**src/rtl/mac_pkg.sv**
```systemverilog
`default_nettype none
// ============================================================================
// mac_pkg : shared pointer-word layout, header size and parser FSM states
// Revision 1.0
// ============================================================================
package mac_pkg;
    localparam int PTR_ERR_BIT = 15;
    localparam int PTR_LEN_MSB = 11;
    localparam int PTR_LEN_W   = 12;
    localparam int ETH_HDR_LEN = 14;
    localparam int DEF_MAX_LEN = 1518;

    typedef enum logic [2:0] {
        IDLE     = 3'd0,
        PTR_WAIT = 3'd1,
        CHECK    = 3'd2,
        HDR      = 3'd3,
        HDR_OUT  = 3'd4,
        PAYLOAD  = 3'd5,
        DROP     = 3'd6
    } mac_state_t;
endpackage
`default_nettype wire

```
**src/rtl/skid_buf2.sv**
```systemverilog
`default_nettype none
// ============================================================================
// skid_buf2 : two-entry buffer with the head entry driven straight from a flop
// Revision 1.0
// ============================================================================
module skid_buf2 #(
    parameter int WIDTH = 10
) (
    input  logic             clk,
    input  logic             rst,
    input  logic             in_valid,
    input  logic [WIDTH-1:0] in_data,
    output logic             out_valid,
    input  logic             out_ready,
    output logic [WIDTH-1:0] out_data,
    output logic [1:0]       level
);
    logic [WIDTH-1:0] tail;
    logic             pop;

    assign out_valid = (level != 2'd0);
    assign pop       = out_valid && out_ready;

    always_ff @(posedge clk or posedge rst) begin
        if (rst) begin
            level    <= 2'd0;
            out_data <= '0;
            tail     <= '0;
        end else begin
            case ({in_valid, pop})
                2'b10: begin
                    if (level == 2'd0) out_data <= in_data;
                    else               tail     <= in_data;
                    if (level != 2'd2) level <= level + 2'd1;
                end
                2'b01: begin
                    out_data <= tail;
                    level    <= level - 2'd1;
                end
                2'b11: begin
                    // Level stays the same; only the entries move.
                    if (level == 2'd2) begin
                        out_data <= tail;
                        tail     <= in_data;
                    end else begin
                        out_data <= in_data;
                    end
                end
                default: ;
            endcase
        end
    end
endmodule
`default_nettype wire

```
**src/rtl/mac_rx_parser.sv**
```systemverilog
`default_nettype none
// ============================================================================
// mac_rx_parser : pops pointer/data FIFOs, emits header descriptor and payload
// Revision 1.0
// ============================================================================
module mac_rx_parser
    import mac_pkg::*;
#(
    parameter int MAX_LEN = DEF_MAX_LEN,
    parameter int MIN_LEN = ETH_HDR_LEN
) (
    input  logic        clk,
    input  logic        rst,
    input  logic        ptr_fifo_empty,
    output logic        ptr_fifo_rd,
    input  logic [15:0] ptr_fifo_din,
    output logic        data_fifo_rd,
    input  logic [7:0]  data_fifo_din,
    output logic        hdr_valid,
    input  logic        hdr_ready,
    output logic [47:0] hdr_da,
    output logic [47:0] hdr_sa,
    output logic [15:0] hdr_type,
    output logic [11:0] hdr_len,
    output logic        out_valid,
    input  logic        out_ready,
    output logic [7:0]  out_data,
    output logic        out_sof,
    output logic        out_eof,
    output logic [15:0] drop_cnt
);
    localparam logic [11:0] MAX_L = 12'(MAX_LEN);
    localparam logic [11:0] MIN_L = 12'(MIN_LEN);
    localparam logic [11:0] HDR_L = 12'(ETH_HDR_LEN);

    mac_state_t             state;
    logic                   armed;
    logic                   ptr_err;
    logic [PTR_LEN_W-1:0]   ptr_len;
    logic [11:0]            rd_cnt;
    logic                   rd_d;
    logic [111:0]           hdr_sr;
    logic                   unused_rsv;
    logic [1:0]             sk_level;
    logic                   sk_push;
    logic                   sk_pop;
    logic [9:0]             sk_din;
    logic [9:0]             sk_dout;
    logic [2:0]             occ;
    logic                   pay_rd;

    // Bits [14:12] of the pointer word carry nothing this block uses.
    assign unused_rsv = ^ptr_fifo_din[14:12];

    // armed keeps the pointer pop low through reset and the cycle after it.
    assign ptr_fifo_rd = armed && (state == IDLE) && !ptr_fifo_empty;

    // Occupancy after this cycle's pop, plus the byte still in flight.
    assign sk_pop = out_valid && out_ready;
    assign occ    = {1'b0, sk_level} + {2'b00, rd_d} - {2'b00, sk_pop};
    assign pay_rd = (state == PAYLOAD) && (rd_cnt < hdr_len) && (occ < 3'd2);

    assign data_fifo_rd = ((state == HDR)  && (rd_cnt < HDR_L))   ||
                          ((state == DROP) && (rd_cnt < ptr_len)) ||
                          pay_rd;

    // rd_cnt already counts the read whose byte is arriving now.
    assign sk_push = (state == PAYLOAD) && rd_d;
    assign sk_din  = {(rd_cnt == hdr_len), (rd_cnt == 12'd1), data_fifo_din};

    assign hdr_da   = hdr_sr[111:64];
    assign hdr_sa   = hdr_sr[63:16];
    assign hdr_type = hdr_sr[15:0];

    assign out_data = sk_dout[7:0];
    assign out_sof  = sk_dout[8];
    assign out_eof  = sk_dout[9];

    skid_buf2 #(
        .WIDTH(10)
    ) u_skid (
        .clk       (clk),
        .rst       (rst),
        .in_valid  (sk_push),
        .in_data   (sk_din),
        .out_valid (out_valid),
        .out_ready (out_ready),
        .out_data  (sk_dout),
        .level     (sk_level)
    );

    always_ff @(posedge clk or posedge rst) begin
        if (rst) begin
            state     <= IDLE;
            armed     <= 1'b0;
            ptr_err   <= 1'b0;
            ptr_len   <= '0;
            rd_cnt    <= '0;
            rd_d      <= 1'b0;
            hdr_sr    <= '0;
            hdr_len   <= '0;
            hdr_valid <= 1'b0;
            drop_cnt  <= '0;
        end else begin
            armed <= 1'b1;
            rd_d  <= data_fifo_rd;
            if (data_fifo_rd) rd_cnt <= rd_cnt + 12'd1;
            case (state)
                IDLE: begin
                    if (ptr_fifo_rd) state <= PTR_WAIT;
                end
                PTR_WAIT: begin
                    ptr_err <= ptr_fifo_din[PTR_ERR_BIT];
                    ptr_len <= ptr_fifo_din[PTR_LEN_MSB:0];
                    state   <= CHECK;
                end
                CHECK: begin
                    rd_cnt <= '0;
                    if (ptr_err || (ptr_len < MIN_L) || (ptr_len > MAX_L)) begin
                        state <= DROP;
                    end else begin
                        hdr_len <= ptr_len - HDR_L;
                        state   <= HDR;
                    end
                end
                HDR: begin
                    if (rd_d) hdr_sr <= {hdr_sr[103:0], data_fifo_din};
                    if (rd_cnt == HDR_L) begin
                        hdr_valid <= 1'b1;
                        state     <= HDR_OUT;
                    end
                end
                HDR_OUT: begin
                    if (hdr_ready) begin
                        hdr_valid <= 1'b0;
                        rd_cnt    <= '0;
                        state     <= (hdr_len != 12'd0) ? PAYLOAD : IDLE;
                    end
                end
                PAYLOAD: begin
                    if (sk_pop && out_eof) state <= IDLE;
                end
                DROP: begin
                    if (rd_cnt == ptr_len) begin
                        if (drop_cnt != 16'hFFFF) drop_cnt <= drop_cnt + 16'd1;
                        state <= IDLE;
                    end
                end
                default: state <= IDLE;
            endcase
        end
    end
endmodule
`default_nettype wire

```
**config.mk**
```make
export PLATFORM = ihp-sg13g2
export DESIGN_NAME = mac_rx_parser
export DESIGN_NICKNAME = d
export VERILOG_FILES = /design/src/rtl/mac_pkg.sv /design/src/rtl/skid_buf2.sv /design/src/rtl/mac_rx_parser.sv
export SDC_FILE = /design/constraint.sdc
export NUM_CORES = 1
export LEC_CHECK = 0
export ABC_AREA = 1
export BUFFER_PORTS_ARGS = -buffer_cell sg13g2_buf_2
export CAP_MARGIN = 20
export CORE_MARGIN = 20
export CORE_UTILIZATION = 55
export DETAILED_ROUTE_END_ITERATION = 12
export GPL_TIMING_DRIVEN = 0
export PLACE_DENSITY_LB_ADDON = 0.1
export SETUP_SLACK_MARGIN = 0.02
export SLEW_MARGIN = 0
export SYNTH_ARGS = -nofsm -noshare
export SYNTH_HDL_FRONTEND = slang
export SYNTH_SLANG_ARGS = --single-unit
```
**constraint.sdc**
```tcl
create_clock -name clk -period 4.5 [get_ports clk]
set_clock_uncertainty 0.05 [all_clocks]
set_input_delay 0.45 -clock clk [delete_from_list [all_inputs] [get_ports clk]]
set_output_delay 0.45 -clock clk [all_outputs]
set_load 0.01 [all_outputs]
```
==> results of run 1 <==
-- power by group through the flow --
stage | combinational (mW) | sequential, mW | clock, mW
4_1_cts | 1.41 | 3.44 | 1.58
2_1_floorplan | 0.657 | 3.51 | 0
5_1_grt | 1.55 | 3.49 | 1.65
3_5_place_dp | 1.41 | 3.46 | 0
3_3_place_gp | 1.35 | 3.48 | 0
6_report | 1.39 | 3.44 | 1.58
-- path summary, 6_finish.rpt --
path | from | to | slack, ns
worst max-delay path | ptr_len[2] | hdr_len[7] | 2.48
worst min-delay path | hdr_ready | hdr_valid | 0.19
worst max register to register | ptr_len[2] | hdr_len[7] | 2.48
worst min register to register | hdr_sr[109] | hdr_sr[109] | 0.24
max in group asynchronous | rst | ptr_len[10] | 3.19
min in group asynchronous | rst | hdr_sr[97] | 0.60
-- state kept, by name (all words and copies together) (netlist names) --
register         count
rd_cnt              12
armed                1
drop_cnt            16
ptr_len             12
u_skid.tail         10
u_skid.out_data     10
state                3
hdr_valid            1
hdr_sr             112
rd_d                 1
ptr_err              1
hdr_len             12
u_skid.level         2
-- stage by stage --
step / TNS [ns] / setup WS [ns] / utilization / instances
floorplan: 0 / 0.5184 / - / 943
global placement: -134.24 / -0.7513 / 0.6327 / 1122
detailed placement: 0 / 2.436 / 0.6507 / 1190
CTS: 0 / 2.522 / 0.7058 / 1240
global route: 0 / 2.269 / 0.7058 / 1240
finish: 0 / 2.484 / 0.7058 / 1240
-- cells in the mapped netlist, drive strengths merged (11+ instances only) --
library cell	number	area, um2
a21oi	86	791.1
a22oi	11	119.3
buf	35	323.0
dfrbpq	193	9455
inv	130	774.7
nand2	151	1118
nand3	19	172.4
nand4	15	163.3
nor2	125	947.1
nor3	22	221.4
o21ai	102	925.3
-- critical path, delay by kind of cell (launching register included) --
family          cells  cell delay [ns]
simple gates        8             0.83
compound gates      2             0.32
flops               1             0.19
buf+inv             5             0.47
-- layer usage --
layer | up-vias | global-route usage
Metal5 | - | 0
Metal4 | 0 | 0.001305
Metal3 | 161 | 0.1706
Metal2 | 3413 | 0.2556
Metal1 | 3799 | -
-- layout make-up --
type / count / area (um2) / share of cell area
clock buffer: 49 / 1504 / 0.07782
sequential: 193 / 9455 / 0.4892
inverter: 130 / 774.7 / 0.04008
clock inverter: 1 / 5.443 / 0.0002816
timing repair buffer: 247 / 2117 / 0.1095
tie: 1 / 7.258 / 0.0003755
multi-input combinational: 584 / 5142 / 0.2660
buffer: 35 / 323.0 / 0.01671
-- logic make-up (layout without fill, tap and decap cells) --
| kind of cell | count (synthesis) | in the layout | share of synthesized area |
|---|---|---|---|
| xor+xnor | 12 | 12 | 0.01109 |
| compound gates | 203 | 203 | 0.1202 |
| buf+inv | 165 | 462 | 0.06991 |
| flops | 193 | 193 | 0.6022 |
| other cells | 1 | 1 | 0.0004622 |
| mux | 9 | 9 | 0.01040 |
| simple gates | 360 | 360 | 0.1858 |
==> results.py, run 1 <==
metrics = {
    "timing": {
        "fmax_mhz": 495.9,
        "fin_crit_sh": 0.4481,
        "min_period_ns": 2.016,
        "final_hold_viol_count": 0,
        "setup_viol": 0,
        "max_slew_margin": 0.8550,
        "tightest_slew_ns": 0.3635,
        "drv_fanout": 1,
        "slew_violations": 0,
        "hold_ws_ns": 0.1855,
        "rsz0062_at_grt": "false",
    },
    "placement": {
        "portBuffers": 179,
        "gp_congestion": 0.5639,
        "dpl_cell_area_mm2": 0.01782,
        "dp_hpwl_mm": 27.61,
    },
    "grt": {
        "antenna_found_initial": 0,
        "grt_pass1_vias": 7432,
        "grt_overflow": 0,
        "gr-usage-all-layers": 0.1046,
        "grt_max_degree": 17,
        "grt_first_pass_wirelength_mm": 52.70,
    },
    "setup_path": {
        "cp.required_ns": 4.68,
        "cp.arrival_ns": 2.20,
        "critPathKind": "reg -> reg",
        "worst_setup_path_start_kind": "flip-flop",
        "worstSetupEndpointType": "flip-flop",
        "critPathMaxFanout": 8,
        "slowest_stage": "dfrbpq_1",
        "r2r_cells": 15,
        "cp_cell_sequence": "nand2_1, nor2_1, nor2_1, inv_1, nor2_2, inv_1, nor2_2, inv_1, nor3_2, nand2_1, o21ai_1, nor2_1, buf_4, buf_1, o21ai_1",
        "crit_path_max_incr_delay_ns": 0.19,
    },
    "clock_network": {
        "htree_num_levels": 5,
        "cts_buffer_depth": 3,
        "post-cts-setup-buffers": 0,
        "ctsHoldBuffers": 0,
        "cts_resized": 0,
        "clk_latency_ns": 0.37,
        "root_buffer": "buf_8",
        "cts.sinks": 193,
        "cts_buffers": 49,
        "cts_tree": "done",
        "cts.clk_slew.worst_paths_ns": 0.03,
    },
    "drt": {
        "metal4_length_um": 862,
        "drc": 0,
        "metal3WireLength_mm": 15.84,
        "post_drt_wl_per_cell_um": 28.03,
        "antenna_left": 0,
        "dr.pass1.iters": 5,
        "routed_wl_mm": 34.75,
        "dr.max_layer_used": "Metal4",
        "wl_metal2_mm": 18.05,
        "vias": 7373,
        "drt_iter0_markers": 436,
        "viasPerCell": 5.946,
    },
    "floorplanning": {
        "dieArea_mm2": 0.04367,
        "start_util": 0.5734,
        "dieWidth_um": 209.0,
        "io_pins": 183,
        "die_h_um": 209.0,
        "taps": 0,
        "rows": 43,
        "core-area_mm2": 0.02738,
    },
    "min_path": {
        "holdPathStages": 2,
        "hold_class": "in -> reg",
    },
    "job": {
        "max-cap-violations": 0,
    },
    "synth": {
        "ys.flop_type": "dfrbpq_1",
        "synth_cell_types": 35,
        "synth_area_per_cell_um2": 16.65,
        "postSynthCellCount": 943,
        "yosys_register_bits": 193,
        "syn_nets": 972,
        "yosys_warnings": 1,
        "synth_seq_area_share": 0.6022,
        "syn_area_mm2": 0.01570,
    },
    "pwr": {
        "p_sw_mw": 1.621,
        "totalPowerFinal_mw": 6.411,
        "leakage_nw": 637.7,
        "p_clk_frac": 0.246,
        "p_sw_frac": 0.2529,
        "pwr-share-comb": 0.218,
        "power_density_mw_per_mm2": 331.7,
        "ir_drop_v": 0.005642,
        "intPower_mw": 4.789,
        "power.share.sequential": 0.536,
    },
    "outcome": {
        "status": "finished, violations left",
        "violations": "fanout limit",
    },
    "cells_and_area": {
        "final_area_mm2": 0.01933,
        "final_common_cell": "dfrbpq_1",
        "layout_common_cells": "dfrbpq_1, buf_2, nand2_1, nor2_1, inv_1",
        "syn_to_final_growth_pct": 23.10,
        "fillCellCount": 1276,
        "antennaDiodeCount": 0,
        "drive_gt1_frac": 0.2234,
        "nets": 1270,
    },
}
(Power assumes the default switching activity.)
==> run 2, diff against run 1 <==
- clock period: 4.5 -> 2.1 ns (I/O delays scaled with it)
==> run 2 against run 1 <==
Net effect:
- the run still ends with fanout limit unresolved
- via count is 1.7% higher
- total power is 110% higher
- critical path type unchanged
- setup slack worse by 2.3 ns
- count of clock-buffer cells in the layout stayed put
- final cell count is 2.0% higher
- first-iteration DRC count is 13% lower
- clock power is 110% higher
- design area is 2.2% higher
- critical path depth is 1 higher
- wire length is 2.3% higher
- sequential power is 110% higher
==> results.py, run 2 (synthesis gave the netlist of run 1 again) <==
metrics = {
    "setup_path": {
        "cp.arrival_ns": 2.08,
        "critPathMaxFanout": 8,
        "crit_family": "simple AND/OR/NAND/NOR gates",
        "critPathKind": "reg -> reg",
        "crit_path_max_incr_delay_ns": 0.19,
        "worst_setup_path_start_kind": "flip-flop",
        "cp_cell_sequence": "nand2_1, nor2_1, nor2_1, inv_1, nor2_2, inv_1, nor2_2, inv_1, nor3_2, nand2_2, o21ai_1, nor2_2, buf_4, buf_1, o21ai_1, o21ai_1",
        "crit_buf_inv": 5,
        "cp.required_ns": 2.30,
        "worstSetupEndpointType": "flip-flop",
        "slowest_stage": "dfrbpq_1",
    },
    "clock_network": {
        "cts_buffers": 49,
        "root_buffer": "buf_8",
        "cts.sinks": 193,
        "clk_latency_ns": 0.37,
        "cts_tree": "done",
        "cts_buffer_depth": 3,
        "cts.clk_slew.worst_paths_ns": 0.03,
        "htree_num_levels": 5,
    },
    "drt": {
        "post_drt_wl_per_cell_um": 28.12,
        "drc": 0,
        "antenna_left": 0,
        "dr.pass1.iters": 4,
        "vias": 7500,
        "routed_wl_mm": 35.57,
        "drt_iter0_markers": 381,
        "viasPerCell": 5.929,
    },
    "floorplanning": {
        "dieWidth_um": 209.0,
        "dieArea_mm2": 0.04367,
        "rows": 43,
        "die_h_um": 209.0,
        "io_pins": 183,
        "core-area_mm2": 0.02738,
        "taps": 0,
        "start_util": 0.5734,
    },
    "cells_and_area": {
        "nets": 1295,
        "antennaDiodeCount": 0,
        "layout_common_cells": "dfrbpq_1, buf_2, nand2_1, nor2_1, inv_1",
        "syn_to_final_growth_pct": 25.76,
        "drive_gt1_frac": 0.2245,
        "largest_reg_flops": 112,
        "regMostFlops": "hdr_sr",
        "reg_top3": "hdr_sr (112), drop_cnt (16)",
        "final_common_cell": "dfrbpq_1",
    },
    "placement": {
        "gp_congestion": 0.5679,
        "dp_hpwl_mm": 27.57,
        "portBuffers": 179,
    },
    "grt": {
        "antenna_found_initial": 0,
        "gr-usage-all-layers": 0.1067,
        "grt_first_pass_wirelength_mm": 54.14,
        "grt_overflow": 0,
        "grt_max_degree": 17,
        "grt_pass1_vias": 7650,
    },
    "job": {
        "max-cap-violations": 0,
    },
    "pwr": {
        "ir_drop_v": 0.01139,
        "totalPowerFinal_mw": 13.76,
        "power_density_mw_per_mm2": 697.1,
        "leakage_nw": 623.1,
    },
    "timing": {
        "fmax_mhz": 532.7,
        "setup_total_negative_slack_ns": 0,
        "final_hold_viol_count": 0,
        "rsz0062_at_grt": "false",
        "drv_fanout": 1,
        "min_period_ns": 1.877,
        "tightest_slew_ns": 0.2853,
        "fin_crit_sh": 0.8938,
        "max_slew_margin": 0.8862,
        "setup_viol": 0,
        "slew_violations": 0,
    },
    "outcome": {
        "violations": "fanout limit",
        "status": "finished, violations left",
    },
    "min_path": {
        "hold_class": "in -> reg",
    },
}
[run 2: changes by cell type in the layout (fill, tap and decap cells not counted)]
| cell | previous run | this run |
|---|---|---|
| dlygate4sd3_1 | 0 | 22 |
| buf_4 | 2 | 4 |
| buf_2 | 179 | 180 |
| inv_1 | 110 | 109 |
| inv_4 | 5 | 6 |
| nand2_1 | 145 | 144 |
| nand2_2 | 6 | 7 |
| nor2_1 | 114 | 113 |
| nor2_2 | 11 | 12 |
| nor3_1 | 19 | 18 |
| nor3_2 | 3 | 4 |
[run 2: power breakdown]
part	internal, mW	total, mW	switching (mW)
clock network	2.26	3.36	1.10
registers	6.77	7.38	0.613
logic	1.25	3.02	1.77
[run 2: layer usage]
metal   global-route usage  share of wire  wire, um
Metal5                   0       0.000028         1
Metal4            0.003313          0.029      1026
Metal3              0.1709           0.45     15900
Metal2              0.2631           0.52     18640
[run 2: final cells by class]
cell class / count / area (um2)
Buffer: 35 / 323.0
Clock buffer: 49 / 1504
Clock inverter: 1 / 5.443
Fill cell: 1220 / 7639
Inverter: 130 / 780.2
Multi-Input combinational cell: 584 / 5157
Sequential cell: 193 / 9455
Tie cell: 1 / 7.258
Timing Repair Buffer: 272 / 2515
[run 2: worst paths after layout]
path	start	endpoint	slack (ns)	cells after the start
max	ptr_len[2]	hdr_len[8]	0.22	16
max reg2reg	ptr_len[2]	hdr_len[8]	0.22	16
min in group asynchronous	rst	hdr_sr[97]	0.31	4
min	out_ready	u_skid.level[1]	0.04	4
max in group asynchronous	rst	drop_cnt[6]	1.01	7
min reg2reg	hdr_sr[110]	hdr_sr[110]	0.24	2
[run 2: tightest hold or removal path: cells and delay by family]
family | cells | cell delay, ns
AND/OR/NAND/NOR | 3 | 0.14
buffers and inverters | 1 | 0.08
[run 2: metrics by stage]
step	setup slack, ns	cells	util	cell area (um2)	hold slack (ns)
floorplan	0.5281	943	-	15710	0.2182
global placement	0.1793	1122	0.6329	17330	0.2280
detailed placement	0.1598	1190	0.6509	17820	0.2312
CTS	0.1386	1262	0.7191	19690	0.01519
global route	0.04314	1265	0.7211	19750	0.02334
finish	0.2229	1265	0.7211	19750	0.04378
[run 2: timing repair]
| action | in CTS | in global routing |
|---|---|---|
| endpoints found under the setup margin | 0 | 17 |
| setup buffers | 0 | 3 |
| gates resized for setup | 0 | 4 |
| hold buffers | 22 | 0 |
| endpoints found under the hold margin | 38 | 0 |
